[src/rtl/hazard_ctrl_if.sv]
// Hazard controller bus: pipeline status in, stage enables and stall count out.
interface hazard_ctrl_if #(
    parameter int unsigned CNT_W = 16
);
    logic             start_i;
    logic             idex_memread_i;
    logic [4:0]       idex_rd_i;
    logic [4:0]       ifid_rs1_i;
    logic [4:0]       ifid_rs2_i;
    logic             branch_taken_i;
    logic             idex_mul_i;
    logic             pc_write_o;
    logic             ifid_write_o;
    logic             ifid_flush_o;
    logic             idex_bubble_o;
    logic             ex_hold_o;
    logic             busy_o;
    logic [CNT_W-1:0] stall_cycles_o;

    // CPU side: reports pipeline contents, consumes enables
    modport master (
        output start_i, idex_memread_i, idex_rd_i, ifid_rs1_i, ifid_rs2_i,
               branch_taken_i, idex_mul_i,
        input  pc_write_o, ifid_write_o, ifid_flush_o, idex_bubble_o,
               ex_hold_o, busy_o, stall_cycles_o
    );

    // Controller side
    modport slave (
        input  start_i, idex_memread_i, idex_rd_i, ifid_rs1_i, ifid_rs2_i,
               branch_taken_i, idex_mul_i,
        output pc_write_o, ifid_write_o, ifid_flush_o, idex_bubble_o,
               ex_hold_o, busy_o, stall_cycles_o
    );
endinterface

[src/rtl/hazard_ctrl.sv]
// Pipeline sequencing controller: run gating, load-use stall, branch flush,
// multi-cycle MUL hold and a saturating stall-cycle counter.
// Optional feature macro: HAZARD_CTRL_MUL_STALL_EN (MUL hold / MUL_WAIT state).
// Control outputs are Mealy: decoded from the registered state and live inputs.
module hazard_ctrl #(
    parameter int unsigned MUL_LATENCY = 4,
    parameter int unsigned CNT_W       = 16
) (
    input  logic          clk_i,
    input  logic          rst_i,
    hazard_ctrl_if.slave  bus
);

    localparam logic [1:0] ST_IDLE = 2'd0;
    localparam logic [1:0] ST_RUN  = 2'd1;
`ifdef HAZARD_CTRL_MUL_STALL_EN
    localparam logic [1:0]  ST_MUL_WAIT = 2'd2;
    localparam int unsigned MUL_CW      = 5;
    localparam int unsigned MUL_LOAD    = (MUL_LATENCY > 1) ? (MUL_LATENCY - 2) : 0;
    localparam bit          MUL_MULTI   = (MUL_LATENCY > 1);
`endif

    logic [1:0]       state;
    logic [1:0]       state_nxt;
    logic [CNT_W-1:0] stall_cnt;
    logic             pc_write;
    logic             ifid_write;
    logic             ifid_flush;
    logic             idex_bubble;
    logic             ex_hold;
    logic             load_use;
    logic             stall_inc;

`ifdef HAZARD_CTRL_MUL_STALL_EN
    logic [MUL_CW-1:0] mul_cnt;
    logic [MUL_CW-1:0] mul_cnt_nxt;
    logic              mul_done;
    logic              mul_done_nxt;
    logic              mul_detect;

    // New MUL in EX that has not just finished its hold
    assign mul_detect = bus.idex_mul_i && MUL_MULTI && !mul_done;
`else
    // MUL is single-cycle in this build; inputs kept only to avoid dangling nets
    logic unused_mul;
    assign unused_mul = ^{bus.idex_mul_i, 32'(MUL_LATENCY)};
`endif

    // Load in EX writes a register the instruction in ID reads
    assign load_use = bus.idex_memread_i && (bus.idex_rd_i != 5'd0) &&
                      ((bus.idex_rd_i == bus.ifid_rs1_i) || (bus.idex_rd_i == bus.ifid_rs2_i));

    // Next-state and Mealy control decode; priority start low > MUL > load-use > branch
    always_comb begin
        state_nxt    = state;
        pc_write     = 1'b0;
        ifid_write   = 1'b0;
        ifid_flush   = 1'b0;
        idex_bubble  = 1'b0;
        ex_hold      = 1'b0;
`ifdef HAZARD_CTRL_MUL_STALL_EN
        mul_cnt_nxt  = mul_cnt;
        mul_done_nxt = 1'b0;
`endif
        case (state)
            ST_IDLE: begin
                if (bus.start_i) begin
                    state_nxt = ST_RUN;
                end
            end
            ST_RUN: begin
                if (!bus.start_i) begin
                    state_nxt = ST_IDLE;
`ifdef HAZARD_CTRL_MUL_STALL_EN
                    mul_cnt_nxt = '0;
`endif
                end
`ifdef HAZARD_CTRL_MUL_STALL_EN
                else if (mul_detect) begin
                    ex_hold     = 1'b1;
                    mul_cnt_nxt = MUL_CW'(MUL_LOAD);
                    if (MUL_LOAD == 0) begin
                        mul_done_nxt = 1'b1;
                    end else begin
                        state_nxt = ST_MUL_WAIT;
                    end
                end
`endif
                else if (load_use) begin
                    idex_bubble = 1'b1;
                end else begin
                    pc_write   = 1'b1;
                    ifid_write = 1'b1;
                    ifid_flush = bus.branch_taken_i;
                end
            end
`ifdef HAZARD_CTRL_MUL_STALL_EN
            ST_MUL_WAIT: begin
                if (!bus.start_i) begin
                    state_nxt   = ST_IDLE;
                    mul_cnt_nxt = '0;
                end else begin
                    ex_hold     = 1'b1;
                    mul_cnt_nxt = mul_cnt - MUL_CW'(1);
                    if (mul_cnt == MUL_CW'(1)) begin
                        state_nxt    = ST_RUN;
                        mul_done_nxt = 1'b1;
                    end
                end
            end
`endif
            default: begin
                state_nxt = ST_IDLE;
            end
        endcase
    end

    // State register and MUL countdown
    always_ff @(posedge clk_i) begin
        if (rst_i) begin
            state    <= ST_IDLE;
`ifdef HAZARD_CTRL_MUL_STALL_EN
            mul_cnt  <= '0;
            mul_done <= 1'b0;
`endif
        end else begin
            state    <= state_nxt;
`ifdef HAZARD_CTRL_MUL_STALL_EN
            mul_cnt  <= mul_cnt_nxt;
            mul_done <= mul_done_nxt;
`endif
        end
    end

    assign stall_inc = (state != ST_IDLE) && !pc_write;

    // Saturating count of cycles where the PC was held while active
    always_ff @(posedge clk_i) begin
        if (rst_i) begin
            stall_cnt <= '0;
        end else if (stall_inc && (stall_cnt != {CNT_W{1'b1}})) begin
            stall_cnt <= stall_cnt + CNT_W'(1);
        end
    end

    assign bus.pc_write_o     = pc_write;
    assign bus.ifid_write_o   = ifid_write;
    assign bus.ifid_flush_o   = ifid_flush;
    assign bus.idex_bubble_o  = idex_bubble;
    assign bus.ex_hold_o      = ex_hold;
    assign bus.busy_o         = (state != ST_IDLE);
    assign bus.stall_cycles_o = stall_cnt;

endmodule

[src/flat_wrapper.sv]
// flat-port wrapper written by rule: the top's interface ports become plain ports
module hazard_ctrl_flat 
#(
    parameter int unsigned MUL_LATENCY = 4,
    parameter int unsigned CNT_W       = 16
)
  (clk_i, rst_i, bus_start_i, bus_idex_memread_i, bus_idex_rd_i, bus_ifid_rs1_i, bus_ifid_rs2_i, bus_branch_taken_i, bus_idex_mul_i, bus_pc_write_o, bus_ifid_write_o, bus_ifid_flush_o, bus_idex_bubble_o, bus_ex_hold_o, bus_busy_o, bus_stall_cycles_o);
  hazard_ctrl_if #(.CNT_W(CNT_W)) bus_i ();
  input  logic clk_i;
  input  logic rst_i;
  input wire logic [$bits(bus_i.start_i)-1:0] bus_start_i;
  input wire logic [$bits(bus_i.idex_memread_i)-1:0] bus_idex_memread_i;
  input wire logic [$bits(bus_i.idex_rd_i)-1:0] bus_idex_rd_i;
  input wire logic [$bits(bus_i.ifid_rs1_i)-1:0] bus_ifid_rs1_i;
  input wire logic [$bits(bus_i.ifid_rs2_i)-1:0] bus_ifid_rs2_i;
  input wire logic [$bits(bus_i.branch_taken_i)-1:0] bus_branch_taken_i;
  input wire logic [$bits(bus_i.idex_mul_i)-1:0] bus_idex_mul_i;
  output wire logic [$bits(bus_i.pc_write_o)-1:0] bus_pc_write_o;
  output wire logic [$bits(bus_i.ifid_write_o)-1:0] bus_ifid_write_o;
  output wire logic [$bits(bus_i.ifid_flush_o)-1:0] bus_ifid_flush_o;
  output wire logic [$bits(bus_i.idex_bubble_o)-1:0] bus_idex_bubble_o;
  output wire logic [$bits(bus_i.ex_hold_o)-1:0] bus_ex_hold_o;
  output wire logic [$bits(bus_i.busy_o)-1:0] bus_busy_o;
  output wire logic [$bits(bus_i.stall_cycles_o)-1:0] bus_stall_cycles_o;
  assign bus_i.start_i = bus_start_i;
  assign bus_i.idex_memread_i = bus_idex_memread_i;
  assign bus_i.idex_rd_i = bus_idex_rd_i;
  assign bus_i.ifid_rs1_i = bus_ifid_rs1_i;
  assign bus_i.ifid_rs2_i = bus_ifid_rs2_i;
  assign bus_i.branch_taken_i = bus_branch_taken_i;
  assign bus_i.idex_mul_i = bus_idex_mul_i;
  assign bus_pc_write_o = bus_i.pc_write_o;
  assign bus_ifid_write_o = bus_i.ifid_write_o;
  assign bus_ifid_flush_o = bus_i.ifid_flush_o;
  assign bus_idex_bubble_o = bus_i.idex_bubble_o;
  assign bus_ex_hold_o = bus_i.ex_hold_o;
  assign bus_busy_o = bus_i.busy_o;
  assign bus_stall_cycles_o = bus_i.stall_cycles_o;
  hazard_ctrl #(.MUL_LATENCY(MUL_LATENCY), .CNT_W(CNT_W)) u_core (.clk_i(clk_i), .rst_i(rst_i), .bus(bus_i));
endmodule
[config.mk]
export PLATFORM = asap7
export DESIGN_NAME = hazard_ctrl_flat
export DESIGN_NICKNAME = d
export VERILOG_FILES = /design/src/rtl/hazard_ctrl_if.sv /design/src/rtl/hazard_ctrl.sv /design/src/flat_wrapper.sv
export SDC_FILE = /design/constraint.sdc
export NUM_CORES = 1
export LEC_CHECK = 0
export BUFFER_PORTS_ARGS = -buffer_cell BUFx4_ASAP7_75t_R
export CORE_MARGIN = 1.2
export CORE_UTILIZATION = 40
export CORNER = WC
export CTS_CLUSTER_DIAMETER = 20
export DETAILED_ROUTE_END_ITERATION = 8
export PLACE_DENSITY = 0.69
export SLEW_MARGIN = 20
export SYNTH_ARGS = -nofsm -noshare
export SYNTH_HDL_FRONTEND = slang
export SYNTH_SLANG_ARGS = --single-unit
[constraint.sdc]
# times in ps, capacitances in fF
create_clock -name clk_i -period 420 [get_ports clk_i]
set_input_delay 84 -clock clk_i [delete_from_list [all_inputs] [get_ports clk_i]]
set_output_delay 84 -clock clk_i [all_outputs]
set_load 1 [all_outputs]
==> results of run 1 <==
==> synthesized netlist by cell type <==
cell	count	area share (%)
OR5x2	1	0.66
DFFHQNx1	17	25
OR2x2	1	0.44
OA31x2	2	2.2
XOR2x2	10	8.1
NOR2x1	6	2.7
AND2x2	2	0.88
OR5x1	6	3.5
AOI221x1	1	1.0
TIELOx1	1	0.22
BUFx6f	3	2.2
OR2x4	1	0.59
OR4x2	2	1.2
OR3x1	11	4.9
OA211x2	5	2.9
BUFx2	9	3.3
AND3x1	10	4.4
NAND2x1	1	0.44
AO21x1	5	2.2
AO31x2	10	12
OAI21x1	1	0.59
AO221x2	1	0.81
NOR3x2	1	1.5
AOI21x1	4	2.4
AND5x1	2	1.2
XNOR2x2	10	8.1
NOR3x1	1	0.81
INVx1	21	4.6
INVx2	1	0.29
OR4x1	2	1.0
==> flip-flops by register name, summed over array words and instances (netlist names) <==
name / flops
u_core.state: 1
u_core.bus.stall_cycles_o: 16
==> report_power, final <==
| group | total, uW | internal [uW] | switching [uW] |
|---|---|---|---|
| Sequential | 38.0 | 37.7 | 0.239 |
| Clock | 37.6 | 24.4 | 13.2 |
| Combinational | 26.9 | 17.2 | 9.30 |
| Total | 103 | 79.3 | 22.8 |
==> path summary, 6_finish.rpt <==
kind | start | to | cells past startpoint
setup reg to reg | u_core.bus.stall_cycles_o[1] | u_core.bus.stall_cycles_o[11] | 6
setup / recovery | bus_ifid_rs2_i[1] | bus_ifid_flush_o | 7
hold / removal | rst_i | u_core.bus.stall_cycles_o[15] | 2
hold reg to reg | u_core.bus.stall_cycles_o[15] | u_core.bus.stall_cycles_o[15] | 1
==> repair_timing <==
action,4_1_cts,5_1_grt
setup endpoints to repair,5,7
resized for setup,29,7
endpoints found under the hold margin,0,0
setup buffers,4,3
pin swaps,16,10
==> cell type report <==
cell class	instances	area, sq um
timing repair buffer	91	9.32
tap	50	1.46
clock buffer	4	0.656
inverter	22	0.991
sequential	17	4.96
multi-input combinational	96	12.7
fill	250	16.9
tie	1	0.0437
==> stage by stage <==
step | setup slack [ps] | hold WS [ps] | cells | setup TNS (ps)
finish | -24.7 | 30.1 | 281 | -69.9
global route | -32.1 | 24.5 | 281 | -103
CTS | -22.4 | 29.2 | 278 | -48.7
detailed placement | -54.7 | 89.0 | 270 | -724
global placement | -52.0 | 87.3 | 270 | -677
floorplan | -58.1 | 75.3 | 148 | -170
==> cell families after synthesis <==
kind of cell	synth area share, %
buffers and inverters	10.5
xor gates and xnor gates	16.2
DFF	25.0
other	0.221
AOI/OAI and AO/OA	23.9
and+or+nand+nor	24.2
==> worst register-to-register path, delay by kind of cell (launching register included) <==
| family | cells | stage delay (ps) |
|---|---|---|
| AND/OR/NAND/NOR | 2 | 170 |
| buffers and inverters | 2 | 63 |
| flip-flops | 1 | 91 |
| AO/OA/AOI/OAI | 2 | 68 |
==> metal layers <==
| layer | vias to the layer above | track usage, % |
|---|---|---|
| M2 | 884 | 12.1 |
| M4 | 19 | 3.03 |
| M6 | 0 | 0 |
| M1 | 680 | - |
| M7 | - | 0 |
| M3 | 97 | 15.0 |
| M5 | 0 | 2.01 |
==> reports/metrics.csv, run 1 <==
metric,value,unit
status,finished with violations,
violations,setup timing,
final_area,30.2,sq um
clock_skew,7.15,ps
ctsHoldBuffers,0,
drc,0,
grt_pass1_vias,1702,
synthToLayoutAreaGrowth,52.4,%
most-common-layout-cells,"42 x BUFx2, 22 x BUFx4, 20 x INVx1",
die_y,9.44,um
cp_top_family,simple AND/OR/NAND/NOR gates,
core,47.0,sq um
hpwlAfterDp,381,um
grt_start_max_net_pins,15,
relSlewSlack,55.6,%
tightest_slew,142,ps
cts.sink_count,17,
fmax,2.25,GHz
hold_class,input port to register,
clock_path_buffers,2,
wl_m3,241,um
critPathArrivalTime,361,ps
total_power,103,uW
vias,1680,
initial_utilization,42.1,%
grtUsageTotal,6.69,%
power_density,3400,nW/um^2
power.leakage,0.447,uW
synthCells,148,
wl_m4,51,um
startpoint_type,input port,
overflow,0,
pin_count,43,
r2r_slack,6,ps
final_nets,253,
cap_violations,0,
ys_seq_area_share,25.0,%
die-area,89.0,sq um
place_area,27.9,sq um
routedLengthm2,158,um
cts_tree,built,
setup_ws,-24.7,ps
synthesis.nets,169,
rows,25,
slew_violations,0,
h-tree-depth,1,
detail_route.iter0.violations,23,
place_congestion,0.523,
peakVddDrop,0.00117,V
final_hold_viol_count,0,
fin_util,64.2,%
wire_per_inst,1.65,um
worst-path-buf-inv,2,
critical_path_class,input port to output pin,
vias_per_cell,5.98,
cpPeakStageDelay,81,ps
final_common_cell,BUFx2,
period_share,106,%
top_layer,M5,
dr.pass1.iters,4,
yosys_warnings,1,
rsz0062_at_grt,yes,
clock_latency,69,ps
port_buffers,40,
cpMaxStageDelayCell,OR5x1,
synth.avg_cell_area,0.134,sq um
setup_viol,4,
synth_cell_types,30,
ys_ff_latch,17,
drive_gt1_share,62.3,%
syn-cell-area,19.8,sq um
totalWireLength,464,um
crit_required,336,ps
cts_made_buffers,3,
min_period,445,ps
cp-end-kind,output pin,
grt_first_pass_wirelength,759,um
clockRootBuffer,BUFx2,
die_w,9.44,um
crit_path_max_fanout,3,
antenna_cells,0,
path_clk_slew,54,ps
path_cells,"BUFx4f, XOR2x2, OR5x1, AOI21x1, NOR3x1, AND2x2, BUFx6f",
ant_nets,0,
Note: power is estimated with default switching activity, not from simulation.
==> run 2: changes to the inputs <==
--- a/config.mk
+++ b/config.mk
@@ -6,6 +6,8 @@
 export NUM_CORES = 1
 export LEC_CHECK = 0
 export BUFFER_PORTS_ARGS = -buffer_cell BUFx4_ASAP7_75t_R
+export CAP_MARGIN = 5
+export CORE_ASPECT_RATIO = 1.4
 export CORE_MARGIN = 1.2
 export CORE_UTILIZATION = 40
 export CORNER = WC
==> reports/metrics.csv, run 2 (synthesis results as in run 1) <==
metric,value,unit,change
status,finished with violations,,unchanged
violations,setup timing,,unchanged
dr.pass1.iters,2,,was 4
worst-path-buf-inv,2,,unchanged
fin_util,61.9,%,was 64.2%
ctsHoldBuffers,0,,unchanged
m3_usage,15.2,%,was 15.0%
relSlewSlack,54.7,%,was 55.6%
pin_count,43,,unchanged
setup_ws,-24.4,ps,was -24.7 ps
clock_latency,67,ps,was 69 ps
fmax,2.25,GHz,about the same
timing.hold.ws,34.5,ps,was 30.1 ps
grt_first_pass_wirelength,742,um,was 759 um
multiInputGateArea,12.7,sq um,unchanged
ant_nets,0,,unchanged
vias_per_cell,5.59,,was 5.98
peakVddDrop,0.00175,V,was 0.00117 V
tightest_slew,145,ps,was 142 ps
drc,0,,unchanged
hpwlAfterDp,378,um,was 381 um
cap_violations,0,,unchanged
crit_path_max_fanout,3,,unchanged
clock_skew,5.37,ps,was 7.15 ps
hold_class,input port to register,,unchanged
m4_usage,2.96,%,was 3.03%
wire_per_inst,1.59,um,was 1.65 um
totalWireLength,454,um,was 464 um
final_nets,247,,was 253
grt_start_max_net_pins,15,,unchanged
clock_path_buffers,2,,unchanged
seq_area,4.96,sq um,unchanged
core,47.7,sq um,was 47.0 sq um
min_period,444,ps,was 445 ps
power_density,2840,nW/um^2,was 3400 nW/um^2
cp-end-kind,output pin,,unchanged
top_usage_layer,M3,,unchanged
nFillCells,257,,was 250
grtUsageTotal,6.56,%,was 6.69%
period_share,106,%,about the same
vias,1592,,"was 1,680"
critPathArrivalTime,360,ps,was 361 ps
cpPeakStageDelay,69,ps,was 81 ps
cts_made_buffers,3,,unchanged
final_common_cell,BUFx2,,unchanged
total_power,83.7,uW,was 103 uW
grt_pass1_vias,1709,,"was 1,702"
cpMaxStageDelayCell,OR5x1,,unchanged
path_clk_slew,48,ps,was 54 ps
overflow,0,,unchanged
crit_required,336,ps,about the same
die-area,89.5,sq um,was 89.0 sq um
place_congestion,0.483,,was 0.523
cts.sink_count,17,,unchanged
power.leakage,0.423,uW,was 0.447 uW
clockRootBuffer,BUFx2,,unchanged
setup_tns,-77.8,ps,was -69.9 ps
path_cells,"BUFx4, XOR2x2, OR5x1, AOI21x1, NOR3x1, AND2x2, BUFx6f",,"was BUFx4f, XOR2x2, OR5x1, AOI21x1, NOR3x1, AND2x2, BUFx6f"
rsz0062_at_grt,yes,,unchanged
drive_gt1_share,60.9,%,was 62.3%
die_w,8.35,um,was 9.44 um
cts_tree,built,,unchanged
port_buffers,40,,unchanged
cp_top_family,simple AND/OR/NAND/NOR gates,,unchanged
critical_path_class,input port to output pin,,unchanged
rows,30,,was 25
die_y,10.7,um,was 9.44 um
initial_utilization,41.5,%,was 42.1%
detail_route.iter0.violations,27,,was 23
synthToLayoutAreaGrowth,49.0,%,was 52.4%
largest_reg_flops,16,,unchanged
most-common-layout-cells,"39 x BUFx2, 23 x BUFx4, 21 x INVx1",,"was 42 x BUFx2, 22 x BUFx4, 20 x INVx1"
grt_use_m2,10.9,%,was 12.1%
slew_violations,0,,unchanged
antenna_cells,0,,unchanged
final_hold_viol_count,0,,unchanged
h-tree-depth,1,,unchanged
setup_viol,4,,unchanged
startpoint_type,input port,,unchanged
-- run 2: path summary, 6_finish.rpt --
kind | slack (ps) | cells after the start | startpoint | endpoint
max | -24 | 7 | bus_ifid_rs1_i[1] | bus_ifid_flush_o
min | 34 | 2 | rst_i | u_core.bus.stall_cycles_o[15]
max reg2reg | 0.01 | 6 | u_core.bus.stall_cycles_o[1] | u_core.bus.stall_cycles_o[14]
min reg2reg | 88 | 1 | u_core.bus.stall_cycles_o[15] | u_core.bus.stall_cycles_o[15]
-- run 2: power breakdown --
group	total (uW)	internal, uW	switching (uW)
Combinational	25.9	16.4	9.13
Clock	19.8	7.55	12.3
Sequential	38.0	37.7	0.249
-- run 2: area by class of cell --
class	count	area share, %
inverters	22	3.31
clock buffers	4	0.988
multi-input cells	96	43.2
tie cells	1	0.148
flip-flops and latches	17	16.8
repair buffers	85	29.6
well taps	60	5.93
-- run 2: routing by layer --
| metal | wire length (um) | vias to the layer above | share of wire, % |
|---|---|---|---|
| M1 | - | 668 | - |
| M2 | 148 | 843 | 33 |
| M3 | 248 | 64 | 55 |
| M4 | 41 | 17 | 9.0 |
| M5 | 15 | 0 | 3.3 |
| M6 | 0 | 0 | 0 |
| M7 | 0 | - | 0 |
-- run 2: timing repair --
item	4_1_cts	5_1_grt
setup endpoints to repair	5	10
pin swaps	15	7
gates resized for setup	27	6
setup buffers	4	2
-- run 2: per-stage QoR --
| stage | area, sq um | worst slack (ps) | std cells |
|---|---|---|---|
| final | 29.5 | -24.4 | 285 |
| after global routing | 29.5 | -34.4 | 285 |
| after CTS | 29.1 | -25.3 | 283 |
| after detailed placement | 27.7 | -58.9 | 275 |
| after global placement | 27.7 | -56.0 | 275 |
| after floorplan | 19.9 | -58.1 | 148 |
==> run 3: changes to the inputs <==
--- a/config.mk
+++ b/config.mk
@@ -14,6 +14,7 @@
 export CTS_CLUSTER_DIAMETER = 20
 export DETAILED_ROUTE_END_ITERATION = 8
 export PLACE_DENSITY = 0.69
+export SKIP_CTS_REPAIR_TIMING = 1
 export SLEW_MARGIN = 20
 export SYNTH_ARGS = -nofsm -noshare
 export SYNTH_HDL_FRONTEND = slang
==> reports/metrics.csv, run 3 (synthesis results as in run 1) <==
metric,value,unit,change
r2r_cells,6,,unchanged
critical_path_class,input port to output pin,,unchanged
crit_required,336,ps,about the same
wl_m4,41,um,unchanged
rsz0062_at_grt,yes,,unchanged
timing.rr.start,u_core.bus.stall_cycles_o[1],,unchanged
clock_skew,5.49,ps,was 5.37 ps
core,47.7,sq um,unchanged
cap_violations,0,,unchanged
hpwlAfterDp,378,um,unchanged
final_hold_viol_count,0,,unchanged
grtUsageTotal,6.42,%,was 6.56%
die-area,89.5,sq um,unchanged
cp-end-kind,output pin,,unchanged
crit_path_max_fanout,5,,was 3
final_area,29.1,sq um,was 29.5 sq um
r2r_slack,4,ps,was 0.01 ps
power.leakage,0.413,uW,was 0.423 uW
grt_start_max_net_pins,15,,unchanged
tightest_slew,145,ps,about the same
routedLengthm2,144,um,was 148 um
nFillCells,262,,was 257
overflow,0,,unchanged
status,finished with violations,,unchanged
layout.cells.non_filler,283,,was 285
power_density,2850,nW/um^2,was 2840 nW/um^2
totalWireLength,445,um,was 454 um
hold_class,input port to register,,unchanged
peakVddDrop,0.00177,V,was 0.00175 V
setup_tns,-69.4,ps,was -77.8 ps
critPathArrivalTime,359,ps,was 360 ps
holdCritStartpoint,rst_i,,unchanged
place_inst,275,,unchanged
antenna_cells,0,,unchanged
violations,setup timing,,unchanged
place_congestion,0.483,,unchanged
setup.worst_path.start,bus_idex_rd_i[3],,was bus_ifid_rs1_i[1]
place_area,27.7,sq um,unchanged
pin_count,43,,unchanged
min_period,443,ps,was 444 ps
most-common-layout-cells,"36 x BUFx2, 22 x BUFx4, 21 x INVx1",,"was 39 x BUFx2, 23 x BUFx4, 21 x INVx1"
relSlewSlack,54.6,%,was 54.7%
die_y,10.7,um,unchanged
clock_path_buffers,2,,unchanged
synthToLayoutAreaGrowth,46.9,%,was 49.0%
grt_first_pass_wirelength,730,um,was 742 um
vias,1614,,"was 1,592"
slew_violations,0,,unchanged
setup_viol,4,,unchanged
largest_reg_flops,16,,unchanged
fmax,2.26,GHz,was 2.25 GHz
startpoint_type,input port,,unchanged
wl_m3,244,um,was 248 um
drive_gt1_share,60.1,%,was 60.9%
port_buffers,40,,unchanged
endpoint,bus_ifid_flush_o,,unchanged
vias_per_cell,5.70,,was 5.59
initial_utilization,41.5,%,unchanged
detail_route.iter0.violations,24,,was 27
path_clk_slew,47,ps,was 48 ps
setup_ws,-23.2,ps,was -24.4 ps
dr.pass1.iters,2,,unchanged
rows,30,,unchanged
period_share,106,%,about the same
clock_latency,67,ps,about the same
h-tree-depth,1,,unchanged
grt_pass1_vias,1686,,"was 1,709"
cts.sink_count,17,,unchanged
wire_per_inst,1.57,um,was 1.59 um
cts_made_buffers,3,,unchanged
cts_tree,built,,unchanged
final_nets,245,,was 247
clockRootBuffer,BUFx2,,unchanged
drc,0,,unchanged
final_common_cell,BUFx2,,unchanged
reg2reg_to,u_core.bus.stall_cycles_o[14],,unchanged
ant_nets,0,,unchanged
seq_area,4.96,sq um,unchanged
die_w,8.35,um,unchanged
multiInputGateArea,12.7,sq um,about the same
run 3: final cells by class:
cell class                 instances  share of cell area (%)
inverter                          22                    3.36
sequential                        17                    17.0
tap                               60                    6.02
timing repair buffer              83                    28.7
multi-input combinational         96                    43.8
tie                                1                   0.150
clock buffer                       4                    1.00
run 3: layer usage:
layer	part of all wire, %	vias up	track usage [%]
M5	3.1	0	2.54
M3	55	70	14.9
M2	32	864	10.6
M4	9.2	16	2.92
M6	0	0	0
M7	0	-	0
M1	-	664	-
run 3: worst max-delay path: stages:
cell     delay (ps)
BUFx6f           23
XOR2x2           39
OR5x1            81
AOI21x1          30
NOR3x1           34
AND2x2           41
BUFx6f           25
run 3: metrics by stage:
step,power [uW],hold WS [ps],setup WS [ps],utilization [%]
detailed placement,62.9,88.3,-58.9,58.0
floorplan,52.0,75.3,-58.1,-
CTS,81.2,33.0,-59.9,58.6
global route,84.9,30.9,-31.1,61.0
finish,82.8,34.5,-23.2,61.0
global placement,62.5,87.6,-56.0,58.0
run 3: worst min path at each step:
stage	depth (start not counted)	to	slack, ps
global route	2	u_core.bus.stall_cycles_o[15]	31
finish	2	u_core.bus.stall_cycles_o[15]	34
global placement	1	u_core.bus.stall_cycles_o[15]	88
CTS	2	u_core.bus.stall_cycles_o[15]	33
floorplan	1	u_core.bus.stall_cycles_o[15]	75
detailed placement	1	u_core.bus.stall_cycles_o[15]	88
run 3: where the power goes:
part / switching (uW) / internal, uW
Clock: 12.3 / 7.55
Combinational: 8.99 / 15.6
Sequential: 0.246 / 37.7
